File: src/rtl/mem_bridge_pkg.sv
// mem_bridge_pkg: shared definitions for the core-to-bus memory bridge.
//   - state_t               : bridge FSM state encodings (IDLE, REQ, DONE)
//   - TIMEOUT_CYCLES_DEFAULT: default REQ-state wait limit before abort
//   - RDATA_TIMEOUT         : read data returned to the core on a timed-out read
//   - count_width()         : bits needed to hold a count of 0..limit
package mem_bridge_pkg;

  localparam int unsigned TIMEOUT_CYCLES_DEFAULT = 32'd255;
  localparam logic [31:0] RDATA_TIMEOUT = 32'hFFFF_FFFF;

  typedef enum logic [1:0] {
    ST_IDLE = 2'b00,
    ST_REQ  = 2'b01,
    ST_DONE = 2'b10
  } state_t;

  function automatic int unsigned count_width(input int unsigned limit);
    return $clog2(limit + 32'd1);
  endfunction

endpackage

File: src/rtl/mem_timeout.sv
// mem_timeout: wait-cycle counter for the bridge REQ state.
// Ports:
//   iClk   - clock, rising edge
//   nRst   - asynchronous active-low reset
//   clear  - zero the count (bridge entering REQ); has priority over enable
//   enable - count this cycle (bridge in REQ without an ack)
//   hit    - this enabled cycle brings the count up to LIMIT
// Parameter LIMIT: number of un-acked REQ cycles allowed (1..65535).
module mem_timeout
  import mem_bridge_pkg::*;
#(
  parameter int unsigned LIMIT = TIMEOUT_CYCLES_DEFAULT
) (
  input  logic iClk,
  input  logic nRst,
  input  logic clear,
  input  logic enable,
  output logic hit
);

  localparam int unsigned CW = count_width(LIMIT);
  localparam logic [CW-1:0] LAST = CW'(LIMIT - 32'd1);

  logic [CW-1:0] count;

  // Wait-cycle counter: cleared on REQ entry, advanced on each un-acked REQ cycle.
  always_ff @(posedge iClk or negedge nRst) begin
    if (!nRst) begin
      count <= '0;
    end else if (clear) begin
      count <= '0;
    end else if (enable) begin
      count <= count + CW'(1'b1);
    end else begin
      count <= count;
    end
  end

  // The count reaches LIMIT on the edge that ends this cycle, so flag it now.
  assign hit = enable && (count == LAST);

endmodule

File: src/rtl/mem_bridge.sv
// mem_bridge: converts level-held core read/write requests into single bus
// accesses and hands back a one-cycle step-advance (oRdy) on completion.
// Ports:
//   iClk, nRst             - clock (rising edge), asynchronous active-low reset
//   iRead, iWrite          - core requests, held until oRdy is seen high
//   iAddr, iWData          - core address / write data, latched on request
//   oRData                 - registered read data back to the core
//   oRdy                   - core step-advance enable (combinational)
//   oBusReq, oBusWe        - bus request and write strobe
//   oBusAddr, oBusWData    - registered bus address / write data
//   iBusAck, iBusRData     - bus completion pulse and read data
//   oBusErr                - sticky timeout flag
// Build option: define MEM_BRIDGE_TIMEOUT_EN to abort REQ after TIMEOUT_CYCLES
// un-acked cycles; otherwise REQ waits indefinitely and oBusErr stays 0.
module mem_bridge
  import mem_bridge_pkg::*;
#(
  parameter int unsigned TIMEOUT_CYCLES = TIMEOUT_CYCLES_DEFAULT
) (
  input  logic        iClk,
  input  logic        nRst,
  input  logic        iRead,
  input  logic        iWrite,
  input  logic [31:0] iAddr,
  input  logic [31:0] iWData,
  output logic [31:0] oRData,
  output logic        oRdy,
  output logic        oBusReq,
  output logic        oBusWe,
  output logic [31:0] oBusAddr,
  output logic [31:0] oBusWData,
  input  logic        iBusAck,
  input  logic [31:0] iBusRData,
  output logic        oBusErr
);

  state_t state;
  state_t next_state;
  logic   req_any;
  logic   start;
  logic   ack_take;
  logic   timeout_hit;
  logic   rdy;

  assign req_any  = iRead | iWrite;
  assign start    = (state == ST_IDLE) && req_any;
  assign ack_take = (state == ST_REQ) && iBusAck;

`ifdef MEM_BRIDGE_TIMEOUT_EN
  mem_timeout #(
    .LIMIT (TIMEOUT_CYCLES)
  ) u_timeout (
    .iClk   (iClk),
    .nRst   (nRst),
    .clear  (start),
    .enable ((state == ST_REQ) && !iBusAck),
    .hit    (timeout_hit)
  );
`else
  logic unused_timeout_cfg;
  assign unused_timeout_cfg = (TIMEOUT_CYCLES != 32'd0);
  assign timeout_hit = 1'b0;
`endif

  // FSM state register.
  always_ff @(posedge iClk or negedge nRst) begin
    if (!nRst) begin
      state <= ST_IDLE;
    end else begin
      state <= next_state;
    end
  end

  // Next-state decode and core ready; an ack beats a same-cycle timeout.
  always_comb begin
    next_state = ST_IDLE;
    rdy        = 1'b0;
    case (state)
      ST_IDLE: begin
        rdy = !req_any;
        if (req_any) begin
          next_state = ST_REQ;
        end else begin
          next_state = ST_IDLE;
        end
      end
      ST_REQ: begin
        if (iBusAck || timeout_hit) begin
          next_state = ST_DONE;
        end else begin
          next_state = ST_REQ;
        end
      end
      ST_DONE: begin
        rdy        = 1'b1;
        next_state = ST_IDLE;
      end
      default: begin
        rdy        = 1'b0;
        next_state = ST_IDLE;
      end
    endcase
  end

  assign oRdy = rdy;

  // Bus-side registers: request tracks REQ, address/data/strobe latched on start.
  always_ff @(posedge iClk or negedge nRst) begin
    if (!nRst) begin
      oBusReq   <= 1'b0;
      oBusWe    <= 1'b0;
      oBusAddr  <= 32'h0000_0000;
      oBusWData <= 32'h0000_0000;
    end else begin
      oBusReq <= (next_state == ST_REQ);
      if (start) begin
        oBusWe    <= iWrite;
        oBusAddr  <= iAddr;
        oBusWData <= iWData;
      end else begin
        oBusWe    <= oBusWe;
        oBusAddr  <= oBusAddr;
        oBusWData <= oBusWData;
      end
    end
  end

  // Core read data and sticky error; writes never touch oRData.
  always_ff @(posedge iClk or negedge nRst) begin
    if (!nRst) begin
      oRData  <= 32'h0000_0000;
      oBusErr <= 1'b0;
    end else if (ack_take) begin
      oRData  <= oBusWe ? oRData : iBusRData;
      oBusErr <= oBusErr;
    end else if ((state == ST_REQ) && timeout_hit) begin
      oRData  <= oBusWe ? oRData : RDATA_TIMEOUT;
      oBusErr <= 1'b1;
    end else begin
      oRData  <= oRData;
      oBusErr <= oBusErr;
    end
  end

endmodule

File: config.mk
export PLATFORM = asap7
export DESIGN_NAME = mem_bridge
export DESIGN_NICKNAME = d
export VERILOG_FILES = /design/src/rtl/mem_bridge_pkg.sv /design/src/rtl/mem_timeout.sv /design/src/rtl/mem_bridge.sv
export SDC_FILE = /design/constraint.sdc
export NUM_CORES = 1
export LEC_CHECK = 0
export ABC_CLOCK_PERIOD_IN_PS = 320
export BUFFER_PORTS_ARGS = -buffer_cell BUFx2_ASAP7_75t_R
export CAP_MARGIN = 25
export CORE_MARGIN = 3
export CORE_UTILIZATION = 54
export CORNER = TC
export DETAILED_ROUTE_END_ITERATION = 7
export GPL_ROUTABILITY_DRIVEN = 0
export GPL_TIMING_DRIVEN = 0
export PLACE_DENSITY = 0.84
export SLEW_MARGIN = 20
export SYNTH_ARGS = -nofsm -noshare
export SYNTH_HDL_FRONTEND = slang
export SYNTH_HIERARCHICAL = 1
export SYNTH_MINIMUM_KEEP_SIZE = 0
export SYNTH_SLANG_ARGS = --single-unit
export TNS_END_PERCENT = 5
File: constraint.sdc
# times in ps, capacitances in fF
create_clock -name iClk -period 320 [get_ports iClk]
set_input_delay 16 -clock iClk [delete_from_list [all_inputs] [get_ports iClk]]
set_output_delay 16 -clock iClk [all_outputs]
set_load 5 [all_outputs]
# ---- Word-level counts from Yosys, hierarchy flattened
# Index checks and enable logic that the tools add are counted.
dict set report classes {
  eq_ne 3
  muxes 6
  n_bitwise 2
  reduce_logical 5
}
# op n
set op_table {}
lappend op_table {{32-bit two-way mux} 2}
lappend op_table {{2-bit by 1-bit equality test with 1-bit output (second input constant)} 2}
lappend op_table {{2-bit case mux with 2 select lines} 1}
lappend op_table {{2-bit equality test (second input constant)} 1}
lappend op_table {{1-bit logical AND} 2}
lappend op_table {{2-bit logical NOT} 1}
lappend op_table {{2-bit two-way mux} 1}
lappend op_table {{1-bit case mux with 2 select lines} 1}
lappend op_table {{2-bit AND reduction} 1}
lappend op_table {{1-bit logical NOT} 1}
lappend op_table {{1-bit two-way mux} 1}
lappend op_table {{1-bit inverter} 1}
lappend op_table {{1-bit bitwise OR} 1}
dict set report totals {
  register_bits 100
  inputBits 101
  out_inout_bits 100
  wordCells 22
}

# ---- Logic depth before layout (Yosys ltp)
# Gate-level depths: netlist of the first run.
dict set report depth {
  depth_word 4
  ltp_mapped 5
  mapped_depth_nobuf 3
}

# ---- Worst setup path after synthesis of the first run
# No wires, ideal clock.
dict set report synth_timing {
  kind {register to register}
  start {register state[0]}
  end {register oBusAddr[18]}
  setup_time_ps 19.0
  arrival_ps 199.5
  t_required_ps 301.0
  path_slack_ps 101.5
  path_stages_with_launch 6
  n_path_buf 2
  period_less_slack_ps 218.5
  path_cell_list {DFFASRHQNx1 > OA211x2 > BUFx6f > BUFx6f > NAND2x1 > OA21x2}
}
dict set report synth_via {
  elab_chain_len 2
}
# element line
set synth_lines {}
lappend synth_lines {{from (decl)} mem_bridge.sv:37} ;# state_t state;
lappend synth_lines {{from (signal assigned)} mem_bridge.sv:70} ;# state <= next_state;
lappend synth_lines {{2-bit logical NOT} mem_bridge.sv:46} ;# assign start = (state == ST_IDLE) && req_any;
lappend synth_lines {{1-bit logical AND} mem_bridge.sv:46}
lappend synth_lines {{to (signal assigned)} mem_bridge.sv:118} ;# oBusAddr <= iAddr;
lappend synth_lines {{to (signal assigned)} mem_bridge.sv:122} ;# oBusAddr <= oBusAddr;
lappend synth_lines {{to (decl)} mem_bridge.sv:30} ;# output logic [31:0] oBusAddr,
# Every way passes these cells.
# A chain may end at the register's enable or synchronous reset.

# ---- Final worst setup path of the first run
dict set report layout_timing {
  start {register state[1]}
  end {output oRdy}
}
dict set report layout_via {
  elab_chain_len 2
  elab_cells_between_ends 3
  cone_classes {eq/ne: 1; mux: 1; reduce/logical: 1}
}
# element line
set layout_lines {}
lappend layout_lines {{2-bit equality test or 2-bit logical NOT (tied branches)} mem_bridge.sv:78} ;# case (state)
lappend layout_lines {{1-bit case mux with 2 select lines (*)} mem_bridge.sv:78}
lappend layout_lines {{to (decl)} mem_bridge.sv:27} ;# output logic oRdy,
# Every way passes the cells marked *; elsewhere a longest branch is shown, timed or not.

==> results_dict.tcl, run 1 <==
set metrics [dict create \
    status "complete, no violations" \
    dr.pass1.iters 4 \
    drv_slew 0 \
    synth_area_um2 64.01 \
    routed_wirelength_um 2468 \
    ant_nets 0 \
    dp_hpwl_um 1574 \
    vdd_ir_drop_max_uv 13080 \
    wl_per_cell_um 2.439 \
    clk_pin_slew_ps 27 \
    path_cells "BUFx2, BUFx2, OA21x2, NOR2x1, BUFx2" \
    yosysSeqAreaShare 0.5863 \
    max_slew_margin 0.7921 \
    drive_gt1_frac 0.4690 \
    ios 201 \
    overflow 0 \
    stdcell_count 1012 \
    drtIter0Drc 154 \
    yosysWarnings 32 \
    p_leak_nw 68.99 \
    final_util 0.8862 \
    fin_area_um2 101.3 \
    num_vias 6510 \
    fp.dieW_um 16.89 \
    start_kind "flop" \
    grt_pass1_wl_um 3520 \
    dp_cells 813 \
    critical_path_class "flop to output pin" \
    max-clock-path-buffers 2 \
    tightest_slew_ps 66.52 \
    critical_path.max_fanout 10 \
    cp.required_ps 304 \
    ys_ff_latch 99 \
    min_path_type "input pin to flop" \
    fill_cells 369 \
    drc_errors 0 \
    setup_viol 0 \
    diodes 0 \
    maxCapViolCount 0 \
    fin_crit_ps 289.9 \
    grt_usage 0.09866 \
    rows 39 \
    fin_skew_ps 4.433 \
    slowest_stage "DFFASRHQNx1" \
    core_um2 114.3 \
    vias_per_cell 6.433 \
    grt_pass1_vias 6014 \
    rsz0062_at_grt "no" \
    cts_made_buffers 9 \
    hold_violations 0 \
    die_h_um 16.89 \
    cts.sinks 99 \
    timing.fmax_mhz 3450 \
    synth_cells 436 \
    syn_area_per_cell_um2 0.1468 \
    setup_tns_ps 0 \
    port_buffers 199 \
    power_density_nw_per_um2 20510 \
    layout_worst_path_cycle_share 0.9058 \
    ctsHtreeMaxLevel 3 \
    worstPathArrival_ps 274 \
    grt_max_degree 44 \
    layout.nets 1030 \
    crit_top_cell "BUFx2" \
    root_buffer "BUFx4" \
    initial_utilization 0.5600 \
    synthDistinctLibCells 19 \
    endpoint_kind "output pin" \
    detailed_place.area_um2 85.98 \
    cts_tree "built" \
    clock_latency_ps 66 \
    dieArea_um2 285.2 \
    syn2layout_area_growth_pct 58.25 \
    ctsResizeCount 0 \
    slowest_delay_ps 65 \
]
## cell families (layout without fill, tap and decap cells)
logic type	after synthesis	after routing	share of synthesized area
compound gates	100	100	0.1387
buf+inv	134	534	0.1205
flops	99	99	0.5863
other cells	2	100	0.001367
simple gates	101	101	0.1531
## through the flow
stage | hold WS (ps) | total power [mW] | setup slack (ps)
final | 0.9895 | 2.078 | 30.13
after detailed placement | 24.88 | 1.784 | 80.87
after CTS | -9.623 | 2.039 | 32.26
after global routing | 0.04831 | 2.135 | 22.06
after floorplan | -5.163 | 1.463 | 101.5
after global placement | 40.64 | 1.767 | 87.23
## cells in the mapped netlist
| master | instances | area (µm²) |
|---|---|---|
| OA211x2 | 2 | 0.2333 |
| TIEHIx1 | 1 | 0.04374 |
| OR4x2 | 1 | 0.1166 |
| AND3x1 | 2 | 0.1750 |
| OR3x1 | 1 | 0.08748 |
| NOR2x1 | 63 | 5.511 |
| AO32x1 | 1 | 0.1166 |
| BUFx4f | 1 | 0.1166 |
| NAND2x1 | 2 | 0.1750 |
| AO21x1 | 94 | 8.223 |
| DFFASRHQNx1 | 99 | 37.53 |
| BUFx6f | 11 | 1.604 |
| INVx2 | 1 | 0.05832 |
| BUFx3 | 6 | 0.5249 |
| AND5x1 | 32 | 3.732 |
| BUFx2 | 13 | 0.9477 |
| TIELOx1 | 1 | 0.04374 |
| INVx1 | 102 | 4.461 |
| OA21x2 | 3 | 0.3062 |
## layout make-up
type | instances | area [µm²] | area share
buffer | 31 | 3.193 | 0.03152
clock buffer | 16 | 1.968 | 0.01943
inverter | 103 | 4.520 | 0.04462
multi-input combinational | 201 | 18.68 | 0.1844
sequential | 99 | 37.53 | 0.3705
tap | 78 | 2.274 | 0.02246
tie | 100 | 4.374 | 0.04318
timing repair buffer | 384 | 28.75 | 0.2839
## registers in the layout, indices dropped and copies added (netlist names)
register and flops:
oBusWData 32, oRData 32, state 2, oBusWe 1
oBusAddr 32
## routing by layer
metal | GRT usage | vias up | wire length [µm]
M1 | - | 2266 | -
M2 | 0.1854 | 3326 | 662
M3 | 0.1892 | 797 | 1121
M4 | 0.07751 | 121 | 539
M5 | 0.03490 | 0 | 145
M6 | 0 | 0 | 0
M7 | 0 | - | 0
## power by group
group | total [mW] | internal, mW | leakage [nW] | switching, mW
clock network | 0.227 | 0.112 | 2.47 | 0.116
logic | 1.13 | 0.432 | 49.6 | 0.697
registers | 0.722 | 0.605 | 16.9 | 0.117
## worst paths after layout
check | from | depth (start not counted) | end | slack, ps
min in group asynchronous | nRst | 5 | oBusAddr[0]$_DFFE_PN0P_ | 15
worst min-delay path | iWData[7] | 4 | oBusWData[7]$_DFFE_PN0P_ | 1
worst max register to register | state[0]$_DFF_PN0_ | 4 | oRData[19]$_DFFE_PN0P_ | 71
worst min register to register | oRData[14]$_DFFE_PN0P_ | 2 | oRData[14]$_DFFE_PN0P_ | 69
worst max-delay path | state[1]$_DFF_PN0_ | 5 | oRdy | 30
max in group asynchronous | nRst | 6 | oRData[8]$_DFFE_PN0P_ | 237
## timing repair
| action | in CTS | in global routing |
|---|---|---|
| hold endpoints to repair | 155 | 23 |
| hold buffers | 167 | 16 |
| setup buffers | 0 | 0 |
## worst max-delay path: cells and delay by family (launching register included)
kind,cells,cell delay (ps)
buffers and inverters,3,104
flip-flops,1,65
AO/OA/AOI/OAI,1,28
AND/OR/NAND/NOR,1,9
## cells in the final DEF (no fill, tap or decap), drive strengths merged
| master | synthesis | routed |
|---|---|---|
| BUF | 31 | 431 |
| TIELO | 1 | 1 |
| NOR2 | 63 | 63 |
| INV | 103 | 103 |
| AO32 | 1 | 1 |
| AND5 | 32 | 32 |
| OA211 | 2 | 2 |
| OR4 | 1 | 1 |
| OR3 | 1 | 1 |
| AO21 | 94 | 94 |
| DFFASRHQN | 99 | 99 |
| AND3 | 2 | 2 |
| NAND2 | 2 | 2 |
| TIEHI | 1 | 99 |
| OA21 | 3 | 3 |
No activity file was read; power rests on OpenSTA's default activity.
==> inputs of run 2 (changes only) <==
--- a/config.mk
+++ b/config.mk
@@ -8,7 +8,6 @@
 export ABC_CLOCK_PERIOD_IN_PS = 320
 export BUFFER_PORTS_ARGS = -buffer_cell BUFx2_ASAP7_75t_R
 export CAP_MARGIN = 25
-export CORE_MARGIN = 3
 export CORE_UTILIZATION = 54
 export CORNER = TC
 export DETAILED_ROUTE_END_ITERATION = 7
==> run 2 against run 1 <==
- critical path depth unchanged
- setup slack got worse by 0.82 ps
- clock power down 7%
- wire length is 20% lower
- final cell count is 0.79% higher
- flip-flop and latch count stayed put
- total power is 2.0% lower
- critical endpoint unchanged
- sequential share of layout area hardly changed
- register-to-register slack worse by 3 ps
- largest power group unchanged
==> results_dict.tcl, run 2 (synthesis gave the netlist of run 1 again) <==
set metrics [dict create \
    cts_made_buffers 9 \
    dieArea_um2 166.1 \
    status "complete, no violations" \
    drive_gt1_frac 0.4723 \
    top_regs "oBusAddr x32, oBusWData x32, oRData x32" \
    clk_pin_slew_ps 30 \
    num_vias 6333 \
    drc_errors 0 \
    die_h_um 12.89 \
    maxCapViolCount 0 \
    dp_hpwl_um 1169 \
    max-clock-path-buffers 2 \
    timing.hold.ws_ps 2.163 \
    drv_slew 0 \
    max_slew_margin 0.6756 \
    root_buffer "BUFx4" \
    rsz0062_at_grt "no" \
    ff2ff_path_depth 6 \
    m3WireLength_um 999 \
    syn2layout_area_growth_pct 58.36 \
    worst-r2r-setup-slack_ps 68 \
    layout.nets 1036 \
    vdd_ir_drop_max_uv 13980 \
    fp.dieW_um 12.89 \
    totalPowerFinal_mw 2.036 \
    ios 201 \
    worstPathArrival_ps 275 \
    grt_pass1_vias 6105 \
    hold_path.startpoint "iBusRData[10]" \
    port_buffers 199 \
    tightest_slew_ps 103.8 \
    fill_cells 385 \
    rr_startpoint "state[0]$_DFF_PN0_" \
    cts_tree "built" \
    p_leak_nw 68.65 \
    dp_cells 815 \
    holdPathEnd "oRData[10]$_DFFE_PN0P_" \
    final_cell_mix "BUFx2 (401), INVx1 (102), DFFASRHQNx1 (99), TIEHIx1 (99), AO21x1 (94)" \
    r2r_end "oBusWData[5]$_DFFE_PN0P_" \
    endpoint_kind "output pin" \
    wl_m4_um 340 \
    timing.fmax_mhz 3440 \
    drtIter0Drc 135 \
    critical_path_class "flop to output pin" \
    ctsHtreeMaxLevel 3 \
    power_density_nw_per_um2 20080 \
    routed_wirelength_um 1981 \
    grt_usage 0.1390 \
    layout_worst_path_cycle_share 0.9084 \
    initial_utilization 0.5460 \
    cts_setup_buffers 0 \
    rows 40 \
    start_kind "flop" \
    overflow 0 \
    final_common_cell "BUFx2" \
    wl_per_cell_um 1.942 \
    m2_length_um 555 \
    grt_pass1_wl_um 2964 \
    core_um2 117.2 \
    critical_path.max_fanout 10 \
    min_path_type "input pin to flop" \
    fin_crit_ps 290.7 \
    ant_nets 0 \
    vias_per_cell 6.209 \
    diodes 0 \
    cp.required_ps 304 \
    ctsResizeCount 0 \
    dr.pass1.iters 3 \
    clock_latency_ps 65 \
    cts.sinks 99 \
    grt_max_degree 41 \
    setup_viol 0 \
    stdcell_count 1020 \
    hold_path_depth 4 \
    fin_skew_ps 4.384 \
    hold_violations 0 \
    final_util 0.8647 \
    setup_tns_ps 0 \
]
==> run 2: changes by cell type in the layout (fill, tap and decap cells not counted) <==
cell     before  now
BUFx8         4    2
INVx4         0    1
BUFx24        2    0
INVx3         0    2
BUFx2       396  401
BUFx16f       0    2
==> run 2: power breakdown <==
part	internal [mW]	switching [mW]
sequential	0.605	0.113
combinational	0.434	0.673
clock	0.0918	0.119
==> run 2: worst max path at each step <==
stage	to	start	slack, ps	depth (start not counted)
6_report	oRdy	state[1]$_DFF_PN0_	29	5
5_1_grt	oRdy	state[1]$_DFF_PN0_	21	5
4_1_cts	oRdy	state[1]$_DFF_PN0_	33	5
3_5_place_dp	oRData[13]$_DFFE_PN0P_	state[0]$_DFF_PN0_	86	4
3_3_place_gp	oRData[12]$_DFFE_PN0P_	state[0]$_DFF_PN0_	90	4
2_1_floorplan	oBusAddr[18]$_DFFE_PN0P_	state[0]$_DFF_PN0_	101	5
==> run 2: stage by stage <==
| stage | setup WS (ps) | instance area [µm²] |
|---|---|---|
| 6_report | 29.31 | 101.4 |
| 5_1_grt | 21.05 | 101.4 |
| 4_1_cts | 32.60 | 99.76 |
| 3_5_place_dp | 85.93 | 85.80 |
| 3_3_place_gp | 89.61 | 85.13 |
| 2_1_floorplan | 101.5 | 68.29 |
==> run 2: area by class of cell <==
type | instances | area [µm²] | share of cell area
plain buffers | 31 | 3.193 | 0.03150
clock buffers | 13 | 1.545 | 0.01525
clock inverters | 3 | 0.2333 | 0.002301
inverters | 103 | 4.520 | 0.04459
multi-input cells | 201 | 18.68 | 0.1843
flip-flops and latches | 99 | 37.53 | 0.3703
well taps | 80 | 2.333 | 0.02301
tie cells | 100 | 4.374 | 0.04315
repair buffers | 390 | 28.96 | 0.2857
==> run 2: what timing repair did <==
action | in CTS | in global routing
endpoints found under the hold margin | 148 | 22
endpoints found under the setup margin | 0 | 0
hold buffers | 167 | 22
==> run 2: layer usage <==
layer  vias up  part of all wire  track usage
M1        2278                 -            -
M2        3231              0.28       0.2770
M3         719              0.50       0.2979
M4         103              0.17      0.06381
M5           2             0.043      0.04246
M6           0                 0            0
M7           -                 0            0
==> run 2: critical path: stages (launching register included) <==
cell	delay, ps
DFFASRHQNx1	67
BUFx2	37
BUFx2	37
OA21x2	29
NOR2x1	10
BUFx2	28
==> inputs of run 3 (changes only) <==
--- a/config.mk
+++ b/config.mk
@@ -5,10 +5,12 @@
 export SDC_FILE = /design/constraint.sdc
 export NUM_CORES = 1
 export LEC_CHECK = 0
+export ABC_AREA = 1
 export ABC_CLOCK_PERIOD_IN_PS = 320
 export BUFFER_PORTS_ARGS = -buffer_cell BUFx2_ASAP7_75t_R
 export CAP_MARGIN = 25
-export CORE_UTILIZATION = 54
+export CORE_MARGIN = 3
+export CORE_UTILIZATION = 55
 export CORNER = TC
 export DETAILED_ROUTE_END_ITERATION = 7
 export GPL_ROUTABILITY_DRIVEN = 0
==> run 3 against run 2 <==
- sequential power is 5.2% higher
- combinational power is 18% higher
- synthesized cell count is 6.2% higher
- final cell count is 4.8% higher
- cell area is 8.6% higher
- global-route usage is 4.8 points lower
- utilization is 1.6 points higher
- sequential share of layout area is 2.9 points lower
- total power is 12% higher
- hold slack better by 0.33 ps
- critical path type unchanged
- critical endpoint is now oBusWe
==> results_dict.tcl, run 3 <==
set metrics [dict create \
    synth_top_cells_by_count "DFFASRHQNx1 (99), INVx1 (98), NAND2x1 (66), OAI21x1 (65), NOR2x1 (35)" \
    max-clock-path-buffers 2 \
    cp.required_ps 304 \
    wl_per_cell_um 2.262 \
    fin_crit_ps 277.8 \
    dieArea_um2 301.0 \
    dp_cells 844 \
    syn2layout_area_growth_pct 55.36 \
    drive_gt1_frac 0.4650 \
    ys_ff_latch 99 \
    cts_tree "built" \
    start_kind "flop" \
    clk_pin_slew_ps 29 \
    ys.flop_type "DFFASRHQNx1" \
    drtIter0Drc 114 \
    preCtsSetupSlack_ps 71.31 \
    yosysSeqAreaShare 0.5297 \
    hold_path_depth 5 \
    synthDistinctLibCells 18 \
    fin_skew_ps 3.924 \
    rows 41 \
    drv_slew 0 \
    setup_slack_ps 42.23 \
    grt_pass1_wl_um 3408 \
    diodes 0 \
    ff2ff_path_depth 5 \
    rsz0062_at_grt "no" \
    dr.pass1.iters 4 \
    die_h_um 17.35 \
    drc_errors 0 \
    stdcell_count 1069 \
    yosysWarnings 32 \
    final_common_cell "BUFx2" \
    core_um2 124.9 \
    worstPathArrival_ps 262 \
    final_cell_mix "BUFx2 (418), DFFASRHQNx1 (99), TIEHIx1 (99)" \
    totalPowerFinal_mw 2.289 \
    setup_tns_ps 0 \
    initial_utilization 0.5670 \
    port_buffers 199 \
    dp_hpwl_um 1630 \
    grt_max_degree 49 \
    overflow 0 \
    top_regs "oBusAddr x32, oBusWData x32, oRData x32" \
    setup_viol 0 \
    detailed_place.area_um2 92.93 \
    syn_area_per_cell_um2 0.1530 \
    cts_made_buffers 9 \
    synth_area_um2 70.84 \
    synth_area_leaders "DFFASRHQNx1 (53%), OAI21x1 (11%), NAND2x1 (8.1%)" \
    root_buffer "BUFx4" \
    layout_worst_path_cycle_share 0.8680 \
    ctsHtreeMaxLevel 3 \
    maxCapViolCount 0 \
    endpoint_kind "output pin" \
    yosysMostFrequentCell "DFFASRHQNx1" \
    tightest_slew_ps 72.13 \
    cts.sinks 99 \
    vias_per_cell 5.966 \
    async_reset_ff_frac 1.000 \
    grt_pass1_vias 6162 \
    fin_area_um2 110.1 \
    max_slew_margin 0.7746 \
    num_vias 6378 \
    ctsResizeCount 0 \
    synth_cells 463 \
    layout.nets 1083 \
    ios 201 \
    status "complete, no violations" \
    fp.dieW_um 17.35 \
    vdd_ir_drop_max_uv 13990 \
    timing.fmax_mhz 3600 \
    p_leak_nw 73.18 \
    min_path_type "input pin to flop" \
    power_density_nw_per_um2 20800 \
    critical_path_class "flop to output pin" \
    grt_usage 0.09057 \
    critical_path.max_fanout 10 \
    hold_violations 0 \
    ant_nets 0 \
    yosys.area.top_type "DFFASRHQNx1" \
    synth_top_area_frac 0.5297 \
    clock_latency_ps 65 \
    routed_wirelength_um 2418 \
]
==> run 3: path summary, 6_finish.rpt <==
check | start | endpoint | slack, ps
worst max-delay path | oBusWe$_DFFE_PN0P_ | oBusWe | 42
worst min-delay path | iWData[2] | oBusWData[2]$_DFFE_PN0P_ | 2
worst max register to register | state[0]$_DFF_PN0_ | oBusWData[14]$_DFFE_PN0P_ | 68
worst min register to register | oBusWData[5]$_DFFE_PN0P_ | oBusWData[5]$_DFFE_PN0P_ | 55
max in group asynchronous | nRst | oBusAddr[30]$_DFFE_PN0P_ | 223
min in group asynchronous | nRst | oBusAddr[10]$_DFFE_PN0P_ | 16
==> run 3: kinds of logic after synthesis <==
logic type             synth area share
other                          0.001235
and+or+nand+nor                  0.2054
buffers and inverters            0.1013
DFF                              0.5297
AOI/OAI and AO/OA                0.1624
==> run 3: power breakdown <==
part	switching (mW)	internal (mW)	total, mW
sequential	0.124	0.630	0.755
clock	0.115	0.107	0.222
combinational	0.884	0.428	1.31
==> run 3: layout make-up <==
type                            instances  area, µm²
Sequential cell                        99      37.53
Timing Repair Buffer                  410      30.65
Multi-Input combinational cell        234      26.05
Fill cell                             414      14.87
Inverter                              100      4.403
Tie cell                              100      4.374
Buffer                                 28      2.770
Tap cell                               82      2.391
Clock buffer                           16      1.895
==> run 3: metrics by stage <==
| stage | utilization | hold WS [ps] |
|---|---|---|
| detailed placement | 0.7438 | 21.94 |
| global placement | 0.7366 | 41.46 |
| floorplan | - | -5.163 |
| CTS | 0.8605 | -29.09 |
| finish | 0.8810 | 2.494 |
| global route | 0.8810 | -0.1380 |
==> run 3: routing by layer <==
metal	GRT usage	part of all wire	wire length [µm]
M2	0.1505	0.27	648
M3	0.1872	0.49	1196
M4	0.05823	0.15	365
M5	0.04968	0.086	207
M6	0	0	0
M7	0	0	0
==> run 3: worst max-delay path, stage by stage, from the launching register on <==
cell and delay (ps):
DFFASRHQNx1 60, BUFx3 30, INVx2 24, BUFx3 40, BUFx2 38
==> run 3: what timing repair did <==
action,4_1_cts,5_1_grt
hold endpoints to repair,197,21
setup buffers,0,0
hold buffers,174,35
